<file path="src/rtl/rr_decode_arbiter.sv">
// Eight-requester round-robin arbiter with one-hot decoded grant, hold timeout
// and a one-cycle guard gap between owners. All outputs are registered.
module rr_decode_arbiter #(
    parameter int unsigned MAX_HOLD = 16,
    parameter int unsigned CW       = 8
) (
    input  logic       clk,
    input  logic       rst,
    input  logic [7:0] req,
    input  logic       done,
    output logic [7:0] grant,
    output logic [2:0] grant_idx,
    output logic       grant_valid,
    output logic       timeout
);

    typedef enum logic [1:0] {StIdle, StBusy, StGap} state_e;

    state_e        state_q, state_d;
    logic [2:0]    ptr_q, ptr_d;
    logic [2:0]    idx_q, idx_d;
    logic [CW-1:0] cnt_q, cnt_d;
    logic [7:0]    grant_q, grant_d;
    logic          valid_q, valid_d;
    logic          timeout_q, timeout_d;

    logic [2:0] pick;
    logic [2:0] cand;
    logic       pick_vld;
    logic       rel_wd, rel_exp, rel;

    // First requester at or after the priority pointer, wrapping mod 8.
    always_comb begin
        pick     = '0;
        pick_vld = 1'b0;
        cand     = '0;
        for (int k = 0; k < 8; k++) begin
            cand = ptr_q + 3'(k);
            if (!pick_vld && req[cand]) begin
                pick     = cand;
                pick_vld = 1'b1;
            end
        end
    end

    assign rel_wd  = !req[idx_q];
    assign rel_exp = (cnt_q == CW'(MAX_HOLD - 1));
    assign rel     = done || rel_wd || rel_exp;

    always_ff @(posedge clk or posedge rst) begin
        if (rst) begin
            state_q <= StIdle;
        end else begin
            state_q <= state_d;
        end
    end

    always_comb begin
        state_d = state_q;
        unique case (state_q)
            StIdle:  if (pick_vld) state_d = StBusy;
            StBusy:  if (rel) state_d = StGap;
            StGap:   state_d = StIdle;
            default: state_d = StIdle;
        endcase
    end

    always_comb begin
        ptr_d     = ptr_q;
        idx_d     = idx_q;
        cnt_d     = cnt_q;
        grant_d   = grant_q;
        valid_d   = valid_q;
        timeout_d = 1'b0;
        unique case (state_q)
            StIdle: begin
                if (pick_vld) begin
                    idx_d   = pick;
                    grant_d = 8'd1 << pick;
                    valid_d = 1'b1;
                    cnt_d   = '0;
                end
            end
            StBusy: begin
                cnt_d = cnt_q + CW'(1);
                if (rel) begin
                    grant_d   = '0;
                    valid_d   = 1'b0;
                    ptr_d     = idx_q + 3'd1;
                    // Only a pure expiry counts as a forced release.
                    timeout_d = rel_exp && !done && !rel_wd;
                end
            end
            default: ;
        endcase
    end

    always_ff @(posedge clk or posedge rst) begin
        if (rst) begin
            ptr_q     <= '0;
            idx_q     <= '0;
            cnt_q     <= '0;
            grant_q   <= '0;
            valid_q   <= 1'b0;
            timeout_q <= 1'b0;
        end else begin
            ptr_q     <= ptr_d;
            idx_q     <= idx_d;
            cnt_q     <= cnt_d;
            grant_q   <= grant_d;
            valid_q   <= valid_d;
            timeout_q <= timeout_d;
        end
    end

    assign grant       = grant_q;
    assign grant_idx   = idx_q;
    assign grant_valid = valid_q;
    assign timeout     = timeout_q;

endmodule

</file>
<file path="config.mk">
export PLATFORM = ihp-sg13g2
export DESIGN_NAME = rr_decode_arbiter
export DESIGN_NICKNAME = d
export VERILOG_FILES = /design/src/rtl/rr_decode_arbiter.sv
export SDC_FILE = /design/constraint.sdc
export NUM_CORES = 1
export LEC_CHECK = 0
export ABC_AREA = 1
export BUFFER_PORTS_ARGS = -buffer_cell sg13g2_buf_2
export CAP_MARGIN = 0
export CORE_AREA = 20 20 139 142
export CTS_CLUSTER_SIZE = 8
export DETAILED_ROUTE_END_ITERATION = 12
export DIE_AREA = 0 0 159 162
export SETUP_SLACK_MARGIN = 0.3
export SKIP_LAST_GASP = 1
export SYNTH_ARGS = -nofsm -noshare
export SYNTH_HDL_FRONTEND = slang
export SYNTH_SLANG_ARGS = --single-unit
</file>
<file path="constraint.sdc">
create_clock -name clk -period 3.9 [get_ports clk]
set_input_delay 0.195 -clock clk [delete_from_list [all_inputs] [get_ports clk]]
set_output_delay 0.195 -clock clk [all_outputs]
set_load 0.005 [all_outputs]
</file>
## After elaboration in Yosys (flattened, before gate mapping)

Cells that the tools add are included.
W data, S select, Z words.

| cells by class | value |
|---|---|
| add/sub/neg operators | 9 |
| $lt $le $gt $ge | 9 |
| equal/unequal tests | 4 |
| shift-type cells | 1 |
| mux-type cells | 47 |
| reduce and logical (&&, ||, !) cells | 27 |

Operators with widths:

| kind | count |
|---|---|
| $lt A3 B4 Y1 const B | 9 |
| $pmux W8 S2 | 2 |
| $bmux W1 S3 | 9 |
| $mux W3 | 8 |
| $mux W8 | 3 |
| $mux W1 | 21 |
| $add A3 B3 Y3 const B | 4 |
| $logic_and A1 B1 Y1 | 9 |
| $logic_not A1 Y1 | 9 |
| $add A8 B1 Y8 const B | 1 |
| $eq A8 B4 Y1 const B | 1 |
| $reduce_and A2 Y1 | 4 |
| $shl A1 B3 Y8 const A | 1 |
| $add A3 B1 Y3 const B | 2 |
| $add A3 B2 Y3 const B | 2 |
| $mux W2 | 2 |
| $ne A2 B2 Y1 const B | 2 |
| $pmux W2 S2 | 1 |
| $reduce_and A3 Y1 | 1 |
| $eq A2 B1 Y1 const B | 1 |
| $logic_not A2 Y1 | 1 |
| $logic_or A1 B1 Y1 | 2 |
| $pmux W1 S2 | 1 |
| $reduce_bool A2 Y1 | 1 |

| word-level totals | value |
|---|---|
| flip-flop bits (word level) | 26 |
| bits of input ports | 11 |
| output and inout port bits | 13 |
| word-level logic and storage cells | 104 |

## Longest topological paths before layout

Gate-level depths: netlist of run 1.

| depth | value |
|---|---|
| depth in word-level cells | 27 |
| mapped depth | 17 |
| mapped depth without buffers | 17 |

## Least setup slack after synthesis of run 1

No wires, ideal clock.

| timing path | value |
|---|---|
| path type | register to register |
| from | register ptr_q[1] |
| to | register cnt_q[7] |
| setup time | 0.130 ns |
| data arrival time | 1.437 ns |
| required time | 3.770 ns |
| path slack | 2.333 ns |
| cell stages (with the launch flop) | 16 |
| buffers on the path | 2 |
| clock period less this slack | 1.567 ns |
| cell sequence | dfrbpq_1 buf_16 xnor2_1 a21oi_2 nand2_2 nand2_2 nor3_2 nand3_1 nor2b_2 nand2_2 nor2_2 nor2_2 inv_4 buf_8 nand3_1 o21ai_1 |

| between the ends | value |
|---|---|
| word-level cells in the longest chain between the ends | 26 |
| elaborated cells on any way between the ends | 47 |
| those cells by class | add/sub: 7; eq/ne: 1; mux: 24; reduce/logical: 15 |

RTL lines:

| item | line | RTL |
|---|---|---|
| from (decl) | 20 | `logic [2:0] ptr_q, ptr_d;` |
| from (signal assigned) | 107 | `ptr_q <= ptr_d;` |
| branches (longest 23 deep; another with $add A3 B1 Y3) | -- |  |
| $mux W1 * | 39 | `if (!pick_vld && req[cand]) begin` |
| $ne A2 B2 Y1 (no line) * | -- |  |
| $reduce_and A2 Y1 (no line) * | -- |  |
| to (signal assigned) | 109 | `cnt_q <= cnt_d;` |
| to (decl) | 22 | `logic [CW-1:0] cnt_q, cnt_d;` |

Every way passes the cells marked *. The select of a mux whose other input is x is not followed.
A chain may end at the register's enable or synchronous reset.

## Worst setup path after layout of run 1

| timing path | value |
|---|---|
| from | register ptr_q[0] |
| to | register grant_q[0], in the netlist grant[0] |

| between the ends | value |
|---|---|
| word-level cells in the longest chain between the ends | 27 |
| elaborated cells on any way between the ends | 58 |
| those cells by class | add/sub: 7; eq/ne: 1; shift: 1; mux: 34; reduce/logical: 15 |

RTL lines:

| item | line | RTL |
|---|---|---|
| branches (longest 27 deep; another with $add A3 B1 Y3) | -- |  |
| to (signal assigned) | 110 | `grant_q <= grant_d;` |
| to (decl) | 23 | `logic [7:0] grant_q, grant_d;` |

Several ways; the timed one is not identified. The select of a mux whose other input is x is not followed.

==> results of run 1 <==
-- worst min-delay path by stage --
stage	start	end	slack (ns)	cells after the start
after global routing	done	timeout	0.23	3
final	done	timeout	0.23	3
after CTS	done	timeout	0.23	3
after detailed placement	cnt_q[0]	cnt_q[0]	0.29	1
after floorplan	cnt_q[0]	cnt_q[0]	0.27	1
after global placement	cnt_q[0]	cnt_q[0]	0.28	1
-- stage by stage --
| step | hold WS [ns] | setup slack (ns) | cell area (um^2) | utilization [%] | instances |
|---|---|---|---|---|---|
| 5_1_grt | 0.235 | 1.58 | 3860 | 27.8 | 338 |
| 3_3_place_gp | 0.284 | 1.84 | 3780 | 27.2 | 331 |
| 3_5_place_dp | 0.286 | 1.82 | 3780 | 27.2 | 331 |
| 6_report | 0.228 | 1.76 | 3860 | 27.8 | 338 |
| 2_1_floorplan | 0.265 | 2.33 | 3600 | - | 300 |
| 4_1_cts | 0.232 | 1.78 | 3860 | 27.8 | 338 |
-- cells by family (layout without fill, tap and decap cells) --
family                    Yosys count  after routing
and+or+nand+nor                   185            185
buffers and inverters              45             83
AOI/OAI and AO/OA                  38             38
DFF                                26             26
xor gates and xnor gates            6              6
-- cell type report --
| type | count | area [um^2] | area share [%] |
|---|---|---|---|
| Clock inverter | 2 | 10.9 | 0.282 |
| Multi-Input combinational cell | 229 | 1970 | 51.1 |
| Sequential cell | 26 | 1270 | 33.0 |
| Timing Repair Buffer | 38 | 318 | 8.22 |
| Clock buffer | 5 | 72.6 | 1.88 |
| Inverter | 38 | 214 | 5.54 |
-- placed cells by master (no fill, tap or decap) --
cell	instances
sg13g2_nand2_1	80
sg13g2_inv_2	1
sg13g2_nand2_2	4
sg13g2_nor2_2	3
sg13g2_xor2_1	1
sg13g2_and3_1	2
sg13g2_nor2_1	35
sg13g2_o21ai_1	18
sg13g2_a21oi_2	2
sg13g2_a22oi_1	1
sg13g2_nand2b_2	1
sg13g2_a21oi_1	15
sg13g2_nand4_1	3
sg13g2_buf_2	23
sg13g2_inv_4	1
sg13g2_buf_1	15
sg13g2_nor3_2	1
sg13g2_nand3_1	43
sg13g2_a21o_1	2
sg13g2_xnor2_1	5
sg13g2_nor3_1	4
sg13g2_nand3b_1	1
sg13g2_nor2b_2	3
sg13g2_dfrbpq_1	26
sg13g2_nor2b_1	2
sg13g2_buf_4	5
sg13g2_nand2b_1	3
sg13g2_inv_1	38
-- critical path, stage by stage (launching register included) --
cell	delay, ns
sg13g2_dfrbpq_1	0.24
sg13g2_buf_1	0.19
sg13g2_inv_2	0.07
sg13g2_buf_1	0.14
sg13g2_nand2_1	0.08
sg13g2_nand3_1	0.12
sg13g2_nand3_1	0.09
sg13g2_nand2_1	0.12
sg13g2_nor3_2	0.18
sg13g2_nand3_1	0.12
sg13g2_nor2b_2	0.08
sg13g2_nand2_2	0.05
sg13g2_nor2_2	0.08
sg13g2_nor2_2	0.09
sg13g2_inv_4	0.05
sg13g2_buf_1	0.15
sg13g2_nand3_1	0.11
sg13g2_nand2_1	0.06
-- routing by layer --
metal | track usage, % | up-vias | part of all wire [%]
Metal2 | 9.28 | 865 | 52
Metal4 | 0 | 0 | 1.4
Metal3 | 6.21 | 21 | 46
Metal5 | 0 | - | 0
Metal1 | - | 1057 | -
-- registers in the layout (all words and copies together), names as in the netlist --
| name | flops |
|---|---|
| cnt_q | 8 |
| ptr_q | 3 |
| grant_valid | 1 |
| timeout | 1 |
| state_q | 2 |
| grant_idx | 3 |
| grant | 8 |
==> flow_summary.ini, run 1 <==
[layout]
layout-area-overhead-vs-synth_pct = 7.31
n_antenna_cell = 0
filler_cell_count = 982
layout-drive-gt1-share_pct = 13.0
design.final.nets = 349

[global_route]
grt-ovfl-total = 0
first_pass_grt_wire_length_um = 11300
grt_start_max_net_pins = 9
grt_antenna_before_repair = 0
grt.total_usage_pct = 3.78
vias_in_the_first_global_route = 1945

[run]
max-cap-violations = 0

[logic_synthesis]
synth.cells.most_frequent = sg13g2_nand2_1, sg13g2_nand3_1, sg13g2_inv_1, sg13g2_nor2_1, sg13g2_dfrbpq_1
post_synthesis_instance_area_um2 = 3600
post_synth_inst_count = 300
synth_top_flop_cell = sg13g2_dfrbpq_1
post_synth_main_area_contributors = sg13g2_dfrbpq_1, sg13g2_nand2_1, sg13g2_nand3_1
yosysSeqAreaShare_pct = 35.4
synth_compound_area_share_pct = 10.1
synthXorXnorAreaFrac_pct = 2.42
yosys.cell_types.count = 28
synth.yosys.warnings = 1
yosys_top_cell_area_share_pct = 35.4
synthesis.nets = 311
ys_seq_elements = 26
synthesis.area_per_instance_um2 = 12.0
synthMuxAreaShare_pct = 0
yosys.area_share.simple_pct = 42.3
yosysTopAreaCell = sg13g2_dfrbpq_1
yosys.cell_count.top_type = sg13g2_nand2_1
synth_comb_area_leader = simple AND/OR/NAND/NOR gates

[clock_tree]
tritoncts.num_buffers = 5
worst_skew_pair.late_latency_ns = 0.20
cts.repair.resized = 0
cts.htree.levels = 2
tritoncts_clock_tree = done
cts_setup_buffers = 0
cts_max_path_buffers = 2
path_clk_slew_ns = 0.05
clkSinkCount = 26
holdBufCountCts = 0
cts_root_buffer = sg13g2_buf_4

[route]
drt_wl_total_um = 7110
routed-via-count = 1943
drtPass1Iterations = 4
dr.first_iter.drc_count = 89
wl_metal4_um = 99
routed_via_density = 5.75
metal3_length_um = 3300
drtAntennaViolNets = 0
drcViolationCount = 0
avgRoutedWirePerCell_um = 21.0
routedLengthmetal2_um = 3710

[critical_path]
worstSetupStartpointType = flop
arrival_ns = 2.22
timing.reg2reg.setup_slack_ns = 1.76
type_of_destination_of_the_critical_path = flop
crit_required_ns = 3.98
crit_path_category = flop to flop
r2r-end = grant[0]
crit-reg2reg-launch = ptr_q[0]
crit_start = ptr_q[0]
worst-r2r-cell-count = 17
timing.critical_path.fanout_max = 8
worst_setup_path_endpoint = grant[0]

[timing]
timing.slew.headroom_pct = 87.3
finalSetupViolCount = 0
max_clock_freq_mhz = 468
clock_skew_ns = 0.00481
rsz0062_at_grt = false
finalHoldViolCount = 0
number_of_max_fanout_violations_in_the_final_report = 0
timing_worst_slew_pin_value_ns = 0.319
slew_viol_final = 0
post-route-min-period_ns = 2.14
timing.final.crit_share_pct = 54.8
fin_setup_tns_ns = 0

[floorplanning]
initial_utilization_pct = 25.9
floorplan.io_pins = 24
die_y_um = 162
dieArea_um2 = 25800
floorplan.core_area_um2 = 13900
placement_rows = 31
dieWidth_um = 159
taps = 0

[status]
outcome = finished clean

[place]
io_buffer_count = 23
place.detailed.hpwl_um = 5860
gp_congestion = 0.490

[min_path]
min-delay-path-class = primary input to flop
Power of run 1 is left out: the tool's default activity adds up to more than one toggle a clock period on the data nets, which glitch-free logic cannot reach.
==> run 2: changes to the inputs <==
==> constraint.sdc (replaced) <==
create_clock -name clk -period 2 [get_ports clk]
set_input_delay 0.1 -clock clk [delete_from_list [all_inputs] [get_ports clk]]
set_output_delay 0.1 -clock clk [all_outputs]
set_load 0.005 [all_outputs]
==> flow_summary.ini, run 2 (synthesized netlist as in run 1, its figures left out) <==
[layout]
n_antenna_cell = 0
multi_input_combinational_cell_area_um2 = 2100
final_non_filler_cell_total = 374
register_area_um2 = 1280
filler_cell_count = 984
layout-drive-gt1-share_pct = 24.9
layout-area-overhead-vs-synth_pct = 20.8
design.final.nets = 385
commonest_non_fill_non_tap_cell_in_the_layout = sg13g2_nand2_1
layout_common_cells = sg13g2_nand2_1, sg13g2_nand3_1, sg13g2_buf_1

[place]
detailedPlace.worstSlack_ns = 0.167
gp_congestion = 0.487
place.detailed.instances = 335
place.detailed.hpwl_um = 5880
io_buffer_count = 23

[timing]
timing_worst_slew_pin_value_ns = 0.235
post-route-min-period_ns = 1.68
number_of_max_fanout_violations_in_the_final_report = 0
clock_skew_ns = 0.00162
fin_setup_tns_ns = 0
setup_slack_after_layout_ns = 0.319
finalHoldViolCount = 0
max_clock_freq_mhz = 595
finalSetupViolCount = 0
timing.final.crit_share_pct = 84.0
timing.slew.headroom_pct = 90.6
rsz0062_at_grt = true
slew_viol_final = 0

[floorplanning]
floorplan.io_pins = 24
floorplan.core_area_um2 = 13900
taps = 0
initial_utilization_pct = 25.9
placement_rows = 31
dieWidth_um = 159
die_y_um = 162
dieArea_um2 = 25800

[route]
drtPass1Iterations = 4
drt_wl_total_um = 7940
dr.first_iter.drc_count = 104
routed-via-count = 2179
wl_metal4_um = 319
metal3_length_um = 3430
routed_via_density = 5.83
drtAntennaViolNets = 0
drcViolationCount = 0
routedLengthmetal2_um = 4190
avgRoutedWirePerCell_um = 21.2

[critical_path]
worst_path_cell_trace = xor2_1 -> buf_2 -> o21ai_1 -> buf_1 -> buf_1 -> buf_1 -> o21ai_1 -> nand3_1 -> buf_2 -> nand3_1 -> nand2_2 -> nand3_1 -> nand2_1
worstSetupStartpointType = flop
critical-path-max-stage-delay_ns = 0.24
slowest_stage = sg13g2_dfrbpq_2
type_of_destination_of_the_critical_path = flop
arrival_ns = 1.76
timing.critical_path.fanout_max = 6
crit_required_ns = 2.08
crit_path_category = flop to flop

[clock_tree]
tritoncts_clock_tree = done
cts_max_path_buffers = 2
cts_root_buffer = sg13g2_buf_4
cts.htree.levels = 2
tritoncts.num_buffers = 5
clkSinkCount = 26
worst_skew_pair.late_latency_ns = 0.19
holdBufCountCts = 0
path_clk_slew_ns = 0.05

[min_path]
min-delay-path-class = primary input to flop

[global_route]
grt-ovfl-total = 0
first_pass_grt_wire_length_um = 12200
grt.total_usage_pct = 4.00
grt_start_max_net_pins = 9
vias_in_the_first_global_route = 2100
grt_antenna_before_repair = 0

[status]
outcome = finished clean

[run]
max-cap-violations = 0
run 2: what timing repair did:
item	in CTS	in global routing
setup buffers	12	20
setup endpoints to repair	14	20
pin swaps	7	31
gates resized for setup	12	39
run 2: final cells by class:
class,count,area share (%)
inverters,38,5.09
clock buffers,5,1.67
repair buffers,74,15.4
clock inverters,2,0.250
multi-input cells,229,48.2
flip-flops and latches,26,29.4
run 2: critical path, delay by kind of cell (launching register included):
family,cells,cell delay [ns]
compound gates,2,0.27
buf+inv,5,0.47
flops,1,0.24
simple gates,5,0.40
xor+xnor,1,0.19
run 2: metrics by stage:
step | instance area (um^2) | utilization [%] | hold WS (ns)
after detailed placement | 3810 | 27.4 | 0.284
final | 4350 | 31.3 | 0.133
after CTS | 4040 | 29.0 | 0.136
after global placement | 3810 | 27.4 | 0.279
after global routing | 4350 | 31.3 | 0.151
after floorplan | 3600 | - | 0.227
run 2: worst paths after layout:
kind	from	to	slack (ns)	depth (start not counted)
setup reg to reg	ptr_q[0]	grant[6]	0.32	13
hold / removal	done	timeout	0.13	3
setup / recovery	ptr_q[0]	grant[6]	0.32	13
hold reg to reg	cnt_q[7]	cnt_q[7]	0.30	1
max in group asynchronous	rst	grant[1]	1.24	4
min in group asynchronous	rst	cnt_q[4]	0.25	2
run 2: layer usage:
metal,share of wire (%),up-vias,GRT usage [%]
Metal4,4.0,0,0
Metal5,0,-,0
Metal3,43,70,6.56
Metal1,-,1132,-
Metal2,53,977,9.83
Power of run 2 is left out for the same reason.
==> run 3: changes to the inputs <==
==> constraint.sdc (replaced) <==
create_clock -name clk -period 1.4 [get_ports clk]
set_input_delay 0.07 -clock clk [delete_from_list [all_inputs] [get_ports clk]]
set_output_delay 0.07 -clock clk [all_outputs]
set_load 0.005 [all_outputs]
==> flow_summary.ini, run 3 (synthesized netlist as in run 1, its figures left out) <==
[global_route]
grt_antenna_before_repair = 0
first_pass_grt_wire_length_um = 13000
vias_in_the_first_global_route = 2247
grt_start_max_net_pins = 9
grt.total_usage_pct = 4.33
grt-ovfl-total = 0

[critical_path]
crit_path_category = flop to flop
crit_required_ns = 1.47
type_of_destination_of_the_critical_path = flop
timing.critical_path.fanout_max = 7
worstSetupStartpointType = flop
worst-r2r-cell-count = 17
arrival_ns = 1.85

[route]
drtPass1Iterations = 4
drtAntennaViolNets = 0
drt_wl_total_um = 8270
dr.first_iter.drc_count = 117
drcViolationCount = 0
avgRoutedWirePerCell_um = 19.1
routed-via-count = 2313
routed_via_density = 5.33

[floorplanning]
taps = 0
dieArea_um2 = 25800
floorplan.core_area_um2 = 13900
placement_rows = 31
floorplan.io_pins = 24
dieWidth_um = 159
initial_utilization_pct = 25.9
die_y_um = 162

[clock_tree]
tritoncts.num_buffers = 5
cts_max_path_buffers = 2
worst_skew_pair.late_latency_ns = 0.20
path_clk_slew_ns = 0.05
tritoncts_clock_tree = done
clkSinkCount = 26
cts.htree.levels = 2
cts_root_buffer = sg13g2_buf_4

[layout]
n_antenna_cell = 0
layout-drive-gt1-share_pct = 23.7
layout-area-overhead-vs-synth_pct = 35.5
commonest_non_fill_non_tap_cell_in_the_layout = sg13g2_buf_1
layout_common_cells = sg13g2_buf_1, sg13g2_nand2_1, sg13g2_nand3_1
design.final.nets = 444
post-route-cell-area_um2 = 4880
final_non_filler_cell_total = 434

[place]
io_buffer_count = 23
place.detailed.instances = 396
place.detailed.hpwl_um = 6340
area_after_dpl_um2 = 4340
gp_congestion = 0.478

[timing]
timing.slew.headroom_pct = 91.3
max_clock_freq_mhz = 563
rsz0062_at_grt = true
finalSetupViolCount = 21
finalHoldViolCount = 0
number_of_max_fanout_violations_in_the_final_report = 0
setup_slack_after_layout_ns = -0.376
post-route-min-period_ns = 1.78
timing_worst_slew_pin_value_ns = 0.218
hold-worst-slack_ns = 0.231
slew_viol_final = 0
clock_skew_ns = 0.00268
timing.final.crit_share_pct = 127

[min_path]
min-delay-path-class = primary input to async pin

[status]
failing_checks = setup timing
outcome = finished with violations

[run]
max-cap-violations = 0
run 3: worst max-delay path: stages, from the launching register on:
cell	delay (ns)
sg13g2_dfrbpq_2	0.22
sg13g2_buf_1	0.08
sg13g2_xor2_1	0.12
sg13g2_buf_8	0.11
sg13g2_nand2_1	0.04
sg13g2_nand2_2	0.06
sg13g2_nand2_2	0.04
sg13g2_nand2_2	0.06
sg13g2_nor3_2	0.12
sg13g2_buf_1	0.10
sg13g2_buf_1	0.08
sg13g2_buf_1	0.07
sg13g2_nand2_1	0.11
sg13g2_buf_1	0.10
sg13g2_nand3_1	0.06
sg13g2_nand2_2	0.09
sg13g2_buf_1	0.10
sg13g2_a21oi_1	0.08
run 3: repair_timing:
action | CTS | global route
setup buffers | 19 | 11
resized for setup | 27 | 25
endpoints found under the setup margin | 25 | 26
pin swaps | 16 | 16
hold buffers | 0 | 0
run 3: per-stage QoR:
step	worst slack [ns]	utilization, %	setup TNS [ns]
floorplan	-0.156	-	-2.02
global placement	-0.341	31.2	-5.16
detailed placement	-0.361	31.2	-6.13
CTS	-0.276	33.7	-4.90
global route	-0.486	35.1	-9.11
finish	-0.376	35.1	-6.79
run 3: final timing paths:
kind                          start           end  slack, ns
setup / recovery           ptr_q[0]  grant_idx[0]      -0.38
min in group clk           grant[7]      grant[7]       0.29
hold / removal                  rst      grant[6]       0.23
max in group asynchronous       rst      cnt_q[2]       0.90
setup reg to reg           ptr_q[0]  grant_idx[0]      -0.38
hold reg to reg            grant[7]      grant[7]       0.29
run 3: per-layer routing:
metal | GRT usage [%] | vias up | routed length (um)
Metal2 | 11.9 | 1020 | 4790
Metal4 | 0 | 0 | 184
Metal1 | - | 1250 | -
Metal3 | 6.17 | 43 | 3300
Metal5 | 0 | - | 0
run 3: area by class of cell:
cell class | instances | area [um^2]
Clock buffer | 6 | 79.8
Clock inverter | 2 | 10.9
Fill cell | 926 | 9010
Inverter | 38 | 220
Multi-Input combinational cell | 229 | 2130
Sequential cell | 26 | 1280
Timing Repair Buffer | 133 | 1150
Power of run 3 is left out for the same reason.
